**src/rtl/jk_pkg.sv**
```systemverilog
// Shared types for the JK command driver: op encoding, FSM states and the queued command word.
package jk_pkg;

  typedef logic [1:0] op_t;

  localparam op_t OP_HOLD   = 2'b00;
  localparam op_t OP_RESET  = 2'b01;
  localparam op_t OP_SET    = 2'b10;
  localparam op_t OP_TOGGLE = 2'b11;

  typedef enum logic {IDLE, DRIVE} state_t;

  localparam int CMD_CNT_W = 4;

  typedef struct packed {
    op_t                  op;
    logic [CMD_CNT_W-1:0] cnt;
  } cmd_t;

  // Next flop state for a given {j,k}; used by the optional checker.
  function automatic logic jk_next(input logic q, input op_t op);
    case (op)
      OP_RESET:  jk_next = 1'b0;
      OP_SET:    jk_next = 1'b1;
      OP_TOGGLE: jk_next = ~q;
      default:   jk_next = q;
    endcase
  endfunction

endpackage

```
**src/rtl/jk_cmd_fifo.sv**
```systemverilog
// Synchronous FIFO for the command queue; an extra pointer bit separates full from empty.
module jk_cmd_fifo #(
  parameter int DEPTH = 4,
  parameter int WIDTH = 6
) (
  input  logic             clk,
  input  logic             rst,
  input  logic             push,
  input  logic [WIDTH-1:0] wdata,
  input  logic             pop,
  output logic [WIDTH-1:0] rdata,
  output logic             full,
  output logic             empty
);

  localparam int AW = $clog2(DEPTH);

  logic [WIDTH-1:0] mem [DEPTH];
  logic [AW:0]      wr_ptr;
  logic [AW:0]      rd_ptr;

  assign empty = (wr_ptr == rd_ptr);
  assign full  = (wr_ptr[AW] != rd_ptr[AW]) && (wr_ptr[AW-1:0] == rd_ptr[AW-1:0]);
  assign rdata = mem[rd_ptr[AW-1:0]];

  // NOTE: state registers use non-blocking assignments so every flop samples pre-edge values.
  always_ff @(posedge clk) begin
    if (rst) begin
      wr_ptr <= '0;
      rd_ptr <= '0;
    end else begin
      if (push && !full)
        wr_ptr <= wr_ptr + (AW+1)'(1);
      if (pop && !empty)
        rd_ptr <= rd_ptr + (AW+1)'(1);
    end
  end

  // NOTE: storage is not reset; the pointers alone decide which entries are valid.
  always_ff @(posedge clk) begin
    if (push && !full)
      mem[wr_ptr[AW-1:0]] <= wdata;
  end

endmodule

```
**src/rtl/jk_cmd_driver.sv**
```systemverilog
// Queues {j,k} commands and drives a JK flop for cmd_cnt+1 cycles each.
// Optional truth-table checker on q_in enabled by defining JK_CHECK_EN.
module jk_cmd_driver
  import jk_pkg::*;
#(
  parameter int DEPTH = 4,
  parameter int CNT_W = CMD_CNT_W  // must equal the cnt width of cmd_t
) (
  input  logic             clk,
  input  logic             rst,
  input  logic             cmd_valid,
  output logic             cmd_ready,
  input  logic [1:0]       cmd_op,
  input  logic [CNT_W-1:0] cmd_cnt,
  output logic             j,
  output logic             k,
  input  logic             q_in,
  output logic             busy,
  output logic             done,
  output logic             err
);

  localparam int CMD_W = $bits(cmd_t);

  state_t           state;
  logic [CNT_W-1:0] rem;
  logic             full;
  logic             empty;
  logic             push;
  logic             load;
  logic [CMD_W-1:0] wr_word;
  logic [CMD_W-1:0] rd_word;
  cmd_t             head;

  assign cmd_ready = !full && !rst;
  assign push      = cmd_valid && cmd_ready;
  assign wr_word   = {cmd_op, cmd_cnt};
  assign head      = cmd_t'(rd_word);
  assign done      = (state == DRIVE) && (rem == '0);
  assign busy      = (state == DRIVE) || !empty;
  // A pop happens from IDLE or on the last drive cycle, giving gap-free chaining.
  assign load      = !rst && !empty && ((state == IDLE) || done);

  jk_cmd_fifo #(
    .DEPTH (DEPTH),
    .WIDTH (CMD_W)
  ) u_fifo (
    .clk   (clk),
    .rst   (rst),
    .push  (push),
    .wdata (wr_word),
    .pop   (load),
    .rdata (rd_word),
    .full  (full),
    .empty (empty)
  );

  always_ff @(posedge clk) begin
    if (rst) begin
      state  <= IDLE;
      j      <= 1'b0;
      k      <= 1'b0;
      rem    <= '0;
    end else if (load) begin
      {j, k} <= head.op;
      rem    <= head.cnt;
      state  <= DRIVE;
    end else if (state == DRIVE) begin
      if (rem != '0) begin
        rem    <= rem - CNT_W'(1);
      end else begin
        {j, k} <= OP_HOLD;
        state  <= IDLE;
      end
    end
  end

`ifdef JK_CHECK_EN
  logic exp;
  logic exp_valid;

  // The flop has no reset, so only SET/RESET make exp trustworthy.
  always_ff @(posedge clk) begin
    if (rst) begin
      exp       <= 1'b0;
      exp_valid <= 1'b0;
      err       <= 1'b0;
    end else begin
      exp <= jk_next(exp, {j, k});
      if (j != k)
        exp_valid <= 1'b1;
      if (exp_valid && (q_in != exp))
        err <= 1'b1;
    end
  end
`else
  logic unused_q_in;
  assign unused_q_in = q_in;
  assign err         = 1'b0;
`endif

endmodule
```
**config.mk**
```make
export PLATFORM = ihp-sg13g2
export DESIGN_NAME = jk_cmd_driver
export DESIGN_NICKNAME = d
export VERILOG_FILES = /design/src/rtl/jk_pkg.sv /design/src/rtl/jk_cmd_fifo.sv /design/src/rtl/jk_cmd_driver.sv
export SDC_FILE = /design/constraint.sdc
export NUM_CORES = 1
export LEC_CHECK = 0
export ABC_AREA = 1
export BUFFER_PORTS_ARGS = -buffer_cell sg13g2_buf_2
export CAP_MARGIN = 15
export CELL_PAD_IN_SITES_DETAIL_PLACEMENT = 1
export CELL_PAD_IN_SITES_GLOBAL_PLACEMENT = 2
export CORE_MARGIN = 24
export CORE_UTILIZATION = 27
export CTS_CLUSTER_DIAMETER = 100
export CTS_CLUSTER_SIZE = 6
export DETAILED_ROUTE_END_ITERATION = 16
export PLACE_DENSITY = 0.59
export SLEW_MARGIN = 20
export SYNTH_ARGS = -nofsm -noshare
export SYNTH_HDL_FRONTEND = slang
export SYNTH_SLANG_ARGS = --single-unit
```
**constraint.sdc**
```tcl
create_clock -name clk -period 1.32 [get_ports clk]
set_input_delay 0.132 -clock clk [delete_from_list [all_inputs] [get_ports clk]]
set_output_delay 0.132 -clock clk [all_outputs]
set_load 0.01 [all_outputs]
```
==> results of run 1 <==
-- cell families (layout without fill, tap and decap cells) --
kind of cell | after synthesis | count (layout) | share of synthesized area, %
flip-flops | 39 | 39 | 53.7
XOR/XNOR | 6 | 6 | 2.45
other | 2 | 40 | 0.408
buffers and inverters | 31 | 74 | 5.82
AO/OA/AOI/OAI | 44 | 44 | 11.3
AND/OR/NAND/NOR | 117 | 117 | 26.3
-- Yosys cell counts (all sizes together), types with 2 or more instances --
cell type / instances / area, sq um
nand2: 63 / 464
dfrbpq: 39 / 1910
inv: 23 / 125
o21ai: 22 / 200
a21oi: 21 / 191
nor2: 19 / 145
nand3: 17 / 154
buf: 8 / 81.6
nor3: 8 / 72.6
xnor2: 6 / 87.1
nor2b: 5 / 49.0
and2: 2 / 18.1
nand2b: 2 / 18.1
-- final cells by class --
class,count,area [sq um]
fill,947,8300
tie,40,290
sequential,39,1910
inverter,23,125
clock buffer,9,131
timing repair buffer,41,361
clock inverter,1,5.44
multi-input combinational,167,1450
-- critical path, cell delays in order, from the launching register on --
cell	delay [ns]
dfrbpq_1	0.24
xnor2_1	0.13
nand3b_1	0.13
nand3_1	0.06
buf_2	0.11
inv_1	0.07
nand2_2	0.09
buf_8	0.10
nand2_1	0.05
o21ai_1	0.04
-- registers in the layout, indices dropped and copies added, names as in the netlist, named ones only --
name / cells
u_fifo.mem: 24
rem: 4
k: 1
u_fifo.rd_ptr: 3
u_fifo.wr_ptr: 3
j: 1
state: 1
-- stage by stage --
stage / hold WS [ns] / power [mW] / setup WS [ns] / util (%) / instances
after CTS: 0.0812 / 2.80 / 0.0634 / 33.3 / 313
after global placement: 0.276 / 2.24 / 0.0778 / 32.3 / 303
final: 0.0911 / 2.77 / 0.162 / 34.0 / 320
after detailed placement: 0.280 / 2.25 / 0.0789 / 32.3 / 303
after floorplan: 0.191 / 2.11 / 0.230 / - / 277
after global routing: 0.0768 / 2.93 / 0.0212 / 34.0 / 320
-- how the worst max path moves through the flow --
stage / from / endpoint / slack [ns] / cells past startpoint
floorplan: u_fifo.wr_ptr[2] / u_fifo.mem[3][0] / 0.23 / 7
global placement: rem[0] / rem[2] / 0.08 / 10
detailed placement: u_fifo.rd_ptr[2] / u_fifo.mem[3][1] / 0.08 / 8
CTS: u_fifo.rd_ptr[2] / u_fifo.mem[3][1] / 0.06 / 8
global route: u_fifo.rd_ptr[0] / busy / 0.02 / 5
finish: u_fifo.rd_ptr[0] / u_fifo.mem[2][0] / 0.16 / 9
-- cells in the final DEF, fill, tap and decap left out, types with 3 or more instances in the layout --
master	instances
buf_1	22
buf_2	17
nor2_1	15
o21ai_1	22
nor2b_1	3
nor3_1	7
buf_4	9
a21oi_1	21
dfrbpq_1	39
nand2_1	58
tiehi	39
nand3_1	17
xnor2_1	6
nand2_2	5
nor2_2	4
inv_1	24
-- layer usage --
layer / global-route usage (%) / up-vias
Metal1: - / 920
Metal2: 9.09 / 681
Metal3: 6.47 / 12
Metal5: 0 / -
Metal4: 0 / 0
-- power by group through the flow --
stage               clock, mW  sequential, mW  combinational (mW)
floorplan                   0            1.87               0.244
global placement            0            1.89               0.355
detailed placement          0            1.89               0.359
CTS                     0.570            1.87               0.361
global route            0.612            1.88               0.435
finish                  0.538            1.87               0.366
-- timing repair --
action                     in CTS  in global routing
gates resized for setup         0                  7
setup buffers                   0                  7
setup endpoints to repair       0                 19
==> summary.txt, run 1 <==
Outcome
  • Status: finished clean

Placed design
  • Dpl hpwl: 5.35 mm
  • Final Wtd Congestion: 0.480
  • PortBufs: 13
  • Placed Area: 0.00406 sq mm

Floorplanning
  • Die Width: around 160 microns
  • Core Area: 0.0126 sq mm
  • N_taps: 0
  • Row cnt: 29
  • Die ar.: 0.0265 sq mm
  • Ports: 16
  • Starting Density: 28.3%
  • Die height: 163 microns

Clocking
  • Root Driver: buf_4
  • Clock buffer depth: 2
  • Worst skew pair latency: 0.23 ns
  • CTS tree: built
  • Num Clock Sinks: 39
  • Clk slew on worst S/H paths: 0.05 ns
  • Max H-tree Level: 3
  • Hold buffer count at cts: 0
  • Total CTS buffers: 9

Power
  • Pleak: 502 nW
  • Power share of the clock group: 19.4%
  • Net Switching: 563 uW
  • Combinational fraction of design power: 13.2%
  • Switch share: 20.3%
  • VDD IR max: 0.00486 V
  • Pwr dens: 648 mW/mm^2
  • Internal power: 2.21 mW
  • Sequential share of power: roughly two thirds

Route
  • DRC errors left: 0
  • Post-route ant nets: 0
  • Metal3 wire len: 3.19 mm
  • First-pass DRT Iterations: 4
  • Vias: 1,613
  • DR iter-0 viols: 57
  • Vias per cell: 5.04
  • Metal4 wire length: 41 microns
  • WL final: 6.87 mm
  • Top layer used by detailed routing: Metal4
  • DRT Metal2 WL: 3.64 mm
  • Wire per inst: 21.5 microns

Yosys
  • Total of warnings raised by yosys: 1
  • Avg Synthesized Cell Area: 14.9 sq um
  • Post-synth cell types: 22
  • Syn Std Cell Area: 0.00356 sq mm
  • Synth Register Bits: 39
  • Main flop type after synthesis: dfrbpq_1
  • Cell count after synthesis: 239
  • Seq/Total Area, Yosys: a little over half

Timing
  • F_max: 0.863 GHz
  • Fin. max-slew vios: 0
  • Slew HR: 92.2%
  • Final Hold Viols: 0
  • Max-fanout violation count: 0
  • Worst Clk Skew: 0.00607 ns
  • TNS Setup: 0 ns
  • Post-layout minimum cycle time: 1.16 ns
  • Period utilization: 87.7%
  • Setup violations, final: 0
  • Worst-Margin Slew: 0.194 ns
  • RSZ-0062 raised after global routing: no

Run
  • Max-cap violations: 0

Worst setup path
  • Worst setup EP type: register
  • Register-to-register setup slack: 0.16 ns
  • Worst-case reg-to-reg path depth: 9
  • Critical R2R Capture: u_fifo.mem[2][0]
  • Worst path arrival time: around 1.3 ns
  • WS Path Type: reg2reg
  • Crit path max fanout: 8
  • CP Data Required Time: about 1.4 ns
  • R2r startpoint: u_fifo.rd_ptr[0]
  • Critical path startpoint category: register

Layout
  • Layout cell share with drive strength beyond 1: 12.5%
  • Area Growth Syn to Fin: 20.3%
  • Nets: 331
  • Antenna Cells: 0
  • Cell area after layout: about 0.0043 sq mm

Global routing
  • Vias in the first global route: 1,769
  • GRT overflow: 0
  • Largest net degree at the start of global routing: 9
  • First-pass GRT wire length: 11.1 mm
  • Initial antenna violation count: 0
  • Global Route Usage Sum: 3.82%

Min path
  • Hold Crit Class: in2reg
  • WHS Endpoint: u_fifo.mem[1][1]
  • Hold Path Depth: 3
  • Critical hold path startpoint: cmd_cnt[1]
(Power assumes the default switching activity.)
==> run 2, diff against run 1 <==
--- a/config.mk
+++ b/config.mk
@@ -12,2 +12,3 @@
 export CELL_PAD_IN_SITES_GLOBAL_PLACEMENT = 2
+export CORE_ASPECT_RATIO = 0.6
 export CORE_MARGIN = 24
@@ -15,3 +16,2 @@
 export CTS_CLUSTER_DIAMETER = 100
-export CTS_CLUSTER_SIZE = 6
 export DETAILED_ROUTE_END_ITERATION = 16
--- a/constraint.sdc
+++ b/constraint.sdc
@@ -3,2 +3,2 @@
 set_output_delay 0.132 -clock clk [all_outputs]
-set_load 0.01 [all_outputs]
+set_load 0.05 [all_outputs]
==> summary.txt, run 2 (synthesis gave the netlist of run 1 again) <==
Worst setup path
  • WP depth: 8 (-1)
  • CP bufs+invs: 2 (-1)
  • R2r startpoint: u_fifo.rd_ptr[2]
  • Worst setup EP type: register
  • Worst-case reg-to-reg path depth: 8 (-1)
  • Crit path max fanout: 5 (-3)
  • Worst path max stage delay: 0.22 ns (-0.02 ns)
  • Worst path arrival time: 1.19 ns (-0.06 ns)
  • Critical R2R Capture: u_fifo.wr_ptr[1]
  • Top cell family by delay on the critical path: simple AND/OR/NAND/NOR gates
  • Critical path startpoint category: register
  • CP Data Required Time: 1.36 ns (-0.05 ns)
  • CP max stage cell: dfrbpq_1
  • Register-to-register setup slack: 0.17 ns (about the same)
  • WS Path Type: reg2reg
  • CP cell instances: xnor2_1 > nand3b_1 > nand3_1 > buf_2 > nor2b_2 > buf_1 > nor2_1 > nor3_1

Clocking
  • Max H-tree Level: 3 (unchanged)
  • Clk slew on worst S/H paths: 0.03 ns (-0.02 ns)
  • Clock buffer depth: 2 (unchanged)
  • CTS tree: built
  • Worst skew pair latency: 0.17 ns (-0.06 ns)
  • Total CTS buffers: 9 (unchanged)
  • Num Clock Sinks: 39 (unchanged)
  • Root Driver: buf_8
  • Hold buffer count at cts: 0 (unchanged)

Power
  • Combinational fraction of design power: 12.6% (-0.6 points)
  • Power share of the clock group: 26.8% (+7.4 points)
  • Pwr dens: 722 mW/mm^2 (+11%)
  • VDD IR max: 0.0146 V (+200%)
  • Pleak: 490 nW (-2.3%)
  • Sequential share of power: 60.5% (-6.9 points)
  • Internal power: 2.46 mW (+11%)
  • Switch share: 20.6% (+0.36 points)
  • Net Switching: 640 uW (+14%)

Floorplanning
  • Die Width: 196 microns (+21%)
  • Die ar.: 0.0269 sq mm (+1.4%)
  • Starting Density: 28.9% (+0.65 points)
  • Die height: 137 microns (-16%)
  • N_taps: 0 (unchanged)
  • Core Area: 0.0123 sq mm (-2.2%)
  • Row cnt: 22 (-24%)
  • Ports: 16 (unchanged)

Timing
  • Fin. max-slew vios: 0 (unchanged)
  • Period utilization: 87.4% (-0.37 points)
  • Setup violations, final: 0 (unchanged)
  • Max-fanout violation count: 0 (unchanged)
  • Worst Clk Skew: 0.00292 ns (-0.00314 ns)
  • RSZ-0062 raised after global routing: yes
  • TNS Setup: 0 ns (unchanged)
  • Slew HR: 93.1% (+0.83 points)
  • Final Hold Viols: 0 (unchanged)
  • Worst-Margin Slew: 0.173 ns (-0.0209 ns)
  • F_max: 0.867 GHz (+0.43%)
  • Post-layout minimum cycle time: 1.15 ns (-0.00491 ns)

Route
  • DR iter-0 viols: 63 (+11%)
  • Post-route ant nets: 0 (unchanged)
  • Top layer used by detailed routing: Metal4
  • DRT Metal2 WL: 3.21 mm (-12%)
  • First-pass DRT Iterations: 3 (-1)
  • DRC errors left: 0 (unchanged)
  • Wire per inst: 22.4 microns (+4.2%)
  • Vias: 1,612 (-0.062%)
  • Metal4 wire length: 5 microns (-88%)
  • WL final: 7.03 mm (+2.3%)
  • Metal3 wire len: 3.81 mm (+19%)
  • Vias per cell: 5.13 (+1.8%)

Layout
  • Most common cell after layout, fill and taps aside: nand2_1
  • Antenna Cells: 0 (unchanged)
  • Nets: 325 (-1.8%)
  • Util after Layout: 34.9% (+0.91 points)
  • Commonest cells after routing, fill and taps aside: 58 x nand2_1, 39 x dfrbpq_1, 39 x tiehi
  • Area Growth Syn to Fin: 20.7%
  • Max FFs per register: 24 (unchanged)
  • Layout cell share with drive strength beyond 1: 11.5% (-1.0 points)

Outcome
  • Status: finished clean

Global routing
  • Global Route Usage Sum: 3.68% (-0.14 points)
  • GRT overflow: 0 (unchanged)
  • Vias in the first global route: 1,814 (+2.5%)
  • Largest net degree at the start of global routing: 9 (unchanged)
  • Initial antenna violation count: 0 (unchanged)
  • First-pass GRT wire length: 11.2 mm (+1.1%)

Run
  • Max-cap violations: 0 (unchanged)

Placed design
  • Final Wtd Congestion: 0.481 (+0.33%)
  • Dpl hpwl: 5.59 mm (+4.6%)
  • PortBufs: 13 (unchanged)

Min path
  • Hold Path Depth: 3 (unchanged)
  • Critical hold path startpoint: cmd_cnt[2]
  • Hold Crit Class: in2reg
  • WHS Endpoint: u_fifo.mem[0][2]
## run 2: cell count changes in the layout (fill, tap and decap cells not counted), sizes merged
cell	before	now
buf	50	44
## run 2: layer usage
metal	up-vias	track usage (%)
Metal3	2	7.40
Metal1	909	-
Metal5	-	0
Metal4	0	0
Metal2	701	7.27
## run 2: cell type report
cell class                      instances  area [sq um]
Multi-Input combinational cell        167          1450
Fill cell                             902          8000
Sequential cell                        39          1910
Clock buffer                            9           212
Inverter                               23           125
Clock inverter                          1          5.44
Timing Repair Buffer                   35           303
Tie cell                               40           290
## run 2: power groups by stage
stage	sequential (mW)	clock (mW)	combinational, mW
finish	1.88	0.831	0.392
global route	1.89	0.904	0.455
CTS	1.88	0.858	0.391
detailed placement	1.89	0	0.389
global placement	1.89	0	0.387
floorplan	1.88	0	0.266
## run 2: worst max path at each step
stage / startpoint / endpoint / slack, ns
CTS: u_fifo.wr_ptr[2] / u_fifo.mem[2][3] / 0.07
global placement: rem[0] / rem[2] / 0.1
finish: u_fifo.rd_ptr[2] / u_fifo.wr_ptr[1] / 0.17
global route: u_fifo.wr_ptr[2] / u_fifo.mem[0][1] / -0.0005
detailed placement: u_fifo.rd_ptr[2] / u_fifo.mem[2][3] / 0.09
floorplan: u_fifo.wr_ptr[0] / rem[3] / 0.22
## run 2: timing repair
| action | CTS | global route |
|---|---|---|
| setup endpoints to repair | 0 | 22 |
| setup buffers | 0 | 2 |
| gates resized for setup | 0 | 7 |
## run 2: worst register-to-register path, delay by kind of cell, from the launching register on
kind	cells	stage delay [ns]
XOR/XNOR	1	0.11
buffers and inverters	2	0.27
flip-flops	1	0.22
AND/OR/NAND/NOR	5	0.41
## run 2: through the flow
step | hold WS (ns) | power [mW] | setup WS [ns] | area [sq um] | instances
finish | 0.151 | 3.10 | 0.167 | 4290 | 314
global placement | 0.280 | 2.28 | 0.0958 | 4030 | 302
floorplan | 0.191 | 2.14 | 0.219 | 3830 | 277
CTS | 0.137 | 3.13 | 0.0744 | 4250 | 312
global route | 0.145 | 3.25 | -0.000515 | 4290 | 314
detailed placement | 0.283 | 2.28 | 0.0881 | 4030 | 302
==> run 3, diff against run 2 <==
--- a/config.mk
+++ b/config.mk
@@ -7,3 +7,2 @@
 export LEC_CHECK = 0
-export ABC_AREA = 1
 export BUFFER_PORTS_ARGS = -buffer_cell sg13g2_buf_2
@@ -17,3 +16,3 @@
 export DETAILED_ROUTE_END_ITERATION = 16
-export PLACE_DENSITY = 0.59
+export PLACE_DENSITY = 0.54
 export SLEW_MARGIN = 20
==> constraint.sdc (replaced) <==
create_clock -name clk -period 1.32 [get_ports clk]
set_input_delay 0.066 -clock clk [delete_from_list [all_inputs] [get_ports clk]]
set_output_delay 0.066 -clock clk [all_outputs]
set_load 0.05 [all_outputs]
==> summary.txt, run 3 <==
Outcome
  • Status: finished clean

Route
  • DRC errors left: 0 (unchanged)
  • Wire per inst: 27.2 microns (+21%)
  • WL final: 6.06 mm (-14%)
  • DRT Metal2 WL: 3.13 mm (-2.4%)
  • Metal4 wire length: 16 microns (+220%)
  • DR iter-0 viols: 43 (-32%)
  • Vias per cell: 5.59 (+8.8%)
  • First-pass DRT Iterations: 4 (+1)
  • Vias: 1,246 (-23%)
  • Metal3 wire len: 2.91 mm (-24%)
  • Post-route ant nets: 0 (unchanged)

Clocking
  • Clock buffer depth: 2 (unchanged)
  • Hold buffer count at cts: 0 (unchanged)
  • Max H-tree Level: 3 (unchanged)
  • Clk slew on worst S/H paths: 0.03 ns (about the same)
  • CTS tree: built
  • Root Driver: buf_8
  • Total CTS buffers: 9 (unchanged)
  • Num Clock Sinks: 39 (unchanged)
  • Worst skew pair latency: 0.17 ns (about the same)

Floorplanning
  • Core Area: 0.0121 sq mm (-1.3%)
  • Die ar.: 0.0264 sq mm (-1.8%)
  • Die Width: 194 microns (-0.99%)
  • Row cnt: 22 (unchanged)
  • Ports: 16 (unchanged)
  • N_taps: 0 (unchanged)
  • Starting Density: 28.5% (-0.38 points)
  • Die height: 136 microns (-0.85%)

Yosys
  • Post-synth cell types: 29 (+32%)
  • Cell count after synthesis: 156 (-35%)
  • Largest cells by area after synthesis: dfrbpq_1 55%, mux2_1 14%, mux4_1 6.6%, o21ai_1 2.4%, a21oi_1 2.1%
  • Syn Std Cell Area: 0.00346 sq mm (-2.6%)
  • Avg Synthesized Cell Area: 22.2 sq um (+49%)
  • Seq/Total Area, Yosys: 55.2% (+1.4 points)
  • Post-synth top area cell: dfrbpq_1
  • Total of warnings raised by yosys: 1 (unchanged)
  • Synth Register Bits: 39 (unchanged)
  • Yosys top cell area share: 55.2% (+1.4 points)
  • Most frequent cells after synthesis: 39 x dfrbpq_1, 27 x mux2_1, 9 x o21ai_1
  • Most common cell in the netlist: dfrbpq_1
  • Main flop type after synthesis: dfrbpq_1

Timing
  • Setup WS post-layout: 0.0911 ns (-0.0755 ns)
  • TNS Setup: 0 ns (unchanged)
  • Fin. max-slew vios: 0 (unchanged)
  • F_max: 0.814 GHz (-6.1%)
  • Setup violations, final: 0 (unchanged)
  • Max-fanout violation count: 0 (unchanged)
  • Post-layout minimum cycle time: 1.23 ns (+0.0755 ns)
  • Final Hold Viols: 0 (unchanged)
  • Worst-Margin Slew: 0.200 ns (+0.0261 ns)
  • Slew HR: 92.0% (-1.0 points)
  • Worst Clk Skew: 0.00281 ns (-0.000108 ns)
  • Period utilization: 93.1% (+5.7 points)

Layout
  • Fill cells: 819 (-9.2%)
  • Cell area after layout: 0.00413 sq mm (-3.8%)
  • Nets: 234 (-28%)
  • Layout cell share with drive strength beyond 1: 14.3% (+2.9 points)
  • Commonest cells after routing, fill and taps aside: 39 x dfrbpq_1, 39 x tiehi, 27 x mux2_1
  • Area Growth Syn to Fin: 19.2%
  • Util after Layout: 34.0% (-0.89 points)
  • Antenna Cells: 0 (unchanged)
  • Max FFs per register: 24 (unchanged)

Run
  • Max-cap violations: 0 (unchanged)

Worst setup path
  • CP Data Required Time: 1.25 ns (-0.11 ns)
  • CP Capture Point: busy
  • CP bufs+invs: 2 (unchanged)
  • Critical R2R Capture: u_fifo.mem[1][1]
  • CP max stage cell: dfrbpq_1
  • Worst-case reg-to-reg path depth: 5 (-3)
  • Worst path arrival time: 1.16 ns (-0.03 ns)
  • Critical path origin: u_fifo.wr_ptr[1]
  • Top cell family by delay on the critical path: simple AND/OR/NAND/NOR gates
  • Worst path max stage delay: 0.26 ns (+0.04 ns)
  • Critical path startpoint category: register
  • WS Path Type: reg2out
  • CP cell instances: xnor2_1 > and3_2 > buf_1 > nand2_1 > buf_2
  • Register-to-register setup slack: 0.09 ns (-0.08 ns)
  • R2r startpoint: u_fifo.wr_ptr[1]
  • WP depth: 5 (-3)
  • Crit path max fanout: 6 (+1)
  • Worst setup EP type: output pin

Power
  • Power, Total: 4.18 mW (+35%)
  • Pwr dens: 1010 mW/mm^2 (+40%)
  • Pleak: 507 nW (+3.4%)
  • VDD IR max: 0.0106 V (-27%)

Min path
  • Hold Crit Class: in2reg
  • Critical hold path startpoint: rst

Placed design
  • Dpl ws: 0.118 ns (+0.0303 ns)
  • Placed Area: 0.00389 sq mm (-3.6%)
  • PortBufs: 13 (unchanged)
  • Final Wtd Congestion: 0.442 (-8.1%)
  • Dpl hpwl: 4.60 mm (-18%)

Global routing
  • Global Route Usage Sum: 3.34% (-0.34 points)
  • Vias in the first global route: 1,437 (-21%)
  • Initial antenna violation count: 0 (unchanged)
  • First-pass GRT wire length: 9.58 mm (-14%)
  • GRT overflow: 0 (unchanged)
  • Largest net degree at the start of global routing: 9 (unchanged)
[run 3: metal layers]
metal / vias up / GRT usage, % / part of all wire [%]
Metal5: - / 0 / 0
Metal4: 0 / 0 / 0.26
Metal3: 4 / 5.96 / 48
Metal2: 547 / 7.56 / 52
Metal1: 695 / - / -
[run 3: worst min-delay path by stage]
stage                       end  slack [ns]  depth (start not counted)
6_report       u_fifo.wr_ptr[0]        0.05                          2
4_1_cts        u_fifo.wr_ptr[0]        0.04                          2
5_1_grt        u_fifo.wr_ptr[0]        0.05                          2
2_1_floorplan  u_fifo.wr_ptr[0]        0.18                          2
3_5_place_dp   u_fifo.wr_ptr[0]        0.23                          2
3_3_place_gp   u_fifo.wr_ptr[0]        0.23                          2
[run 3: through the flow]
stage	hold slack, ns	instances
2_1_floorplan	0.184	194
3_3_place_gp	0.232	210
3_5_place_dp	0.233	210
4_1_cts	0.0432	220
5_1_grt	0.0501	223
6_report	0.0522	223
[run 3: cell families after synthesis]
kind of cell / synth area share [%]
xor+xnor: 2.51
simple gates: 10.7
other cells: 0.419
flops: 55.2
compound gates: 7.12
mux: 20.7
buf+inv: 3.30
[run 3: timing repair]
action / 4_1_cts / 5_1_grt
resized for setup: 0 / 1
setup endpoints to repair: 0 / 2
setup buffers: 0 / 3
[run 3: cell type report]
| type | count | area, sq um | share of cell area, % |
|---|---|---|---|
| sequential | 39 | 1910 | 46.3 |
| timing repair buffer | 30 | 265 | 6.41 |
| multi-input combinational | 100 | 1420 | 34.5 |
| inverter | 4 | 21.8 | 0.527 |
| tie | 40 | 290 | 7.03 |
| clock buffer | 9 | 212 | 5.14 |
| clock inverter | 1 | 5.44 | 0.132 |
[run 3: report_power, final]
group,internal [mW],switching (mW)
combinational,0.555,0.544
sequential,2.08,0.178
clock,0.502,0.321
total,3.13,1.04
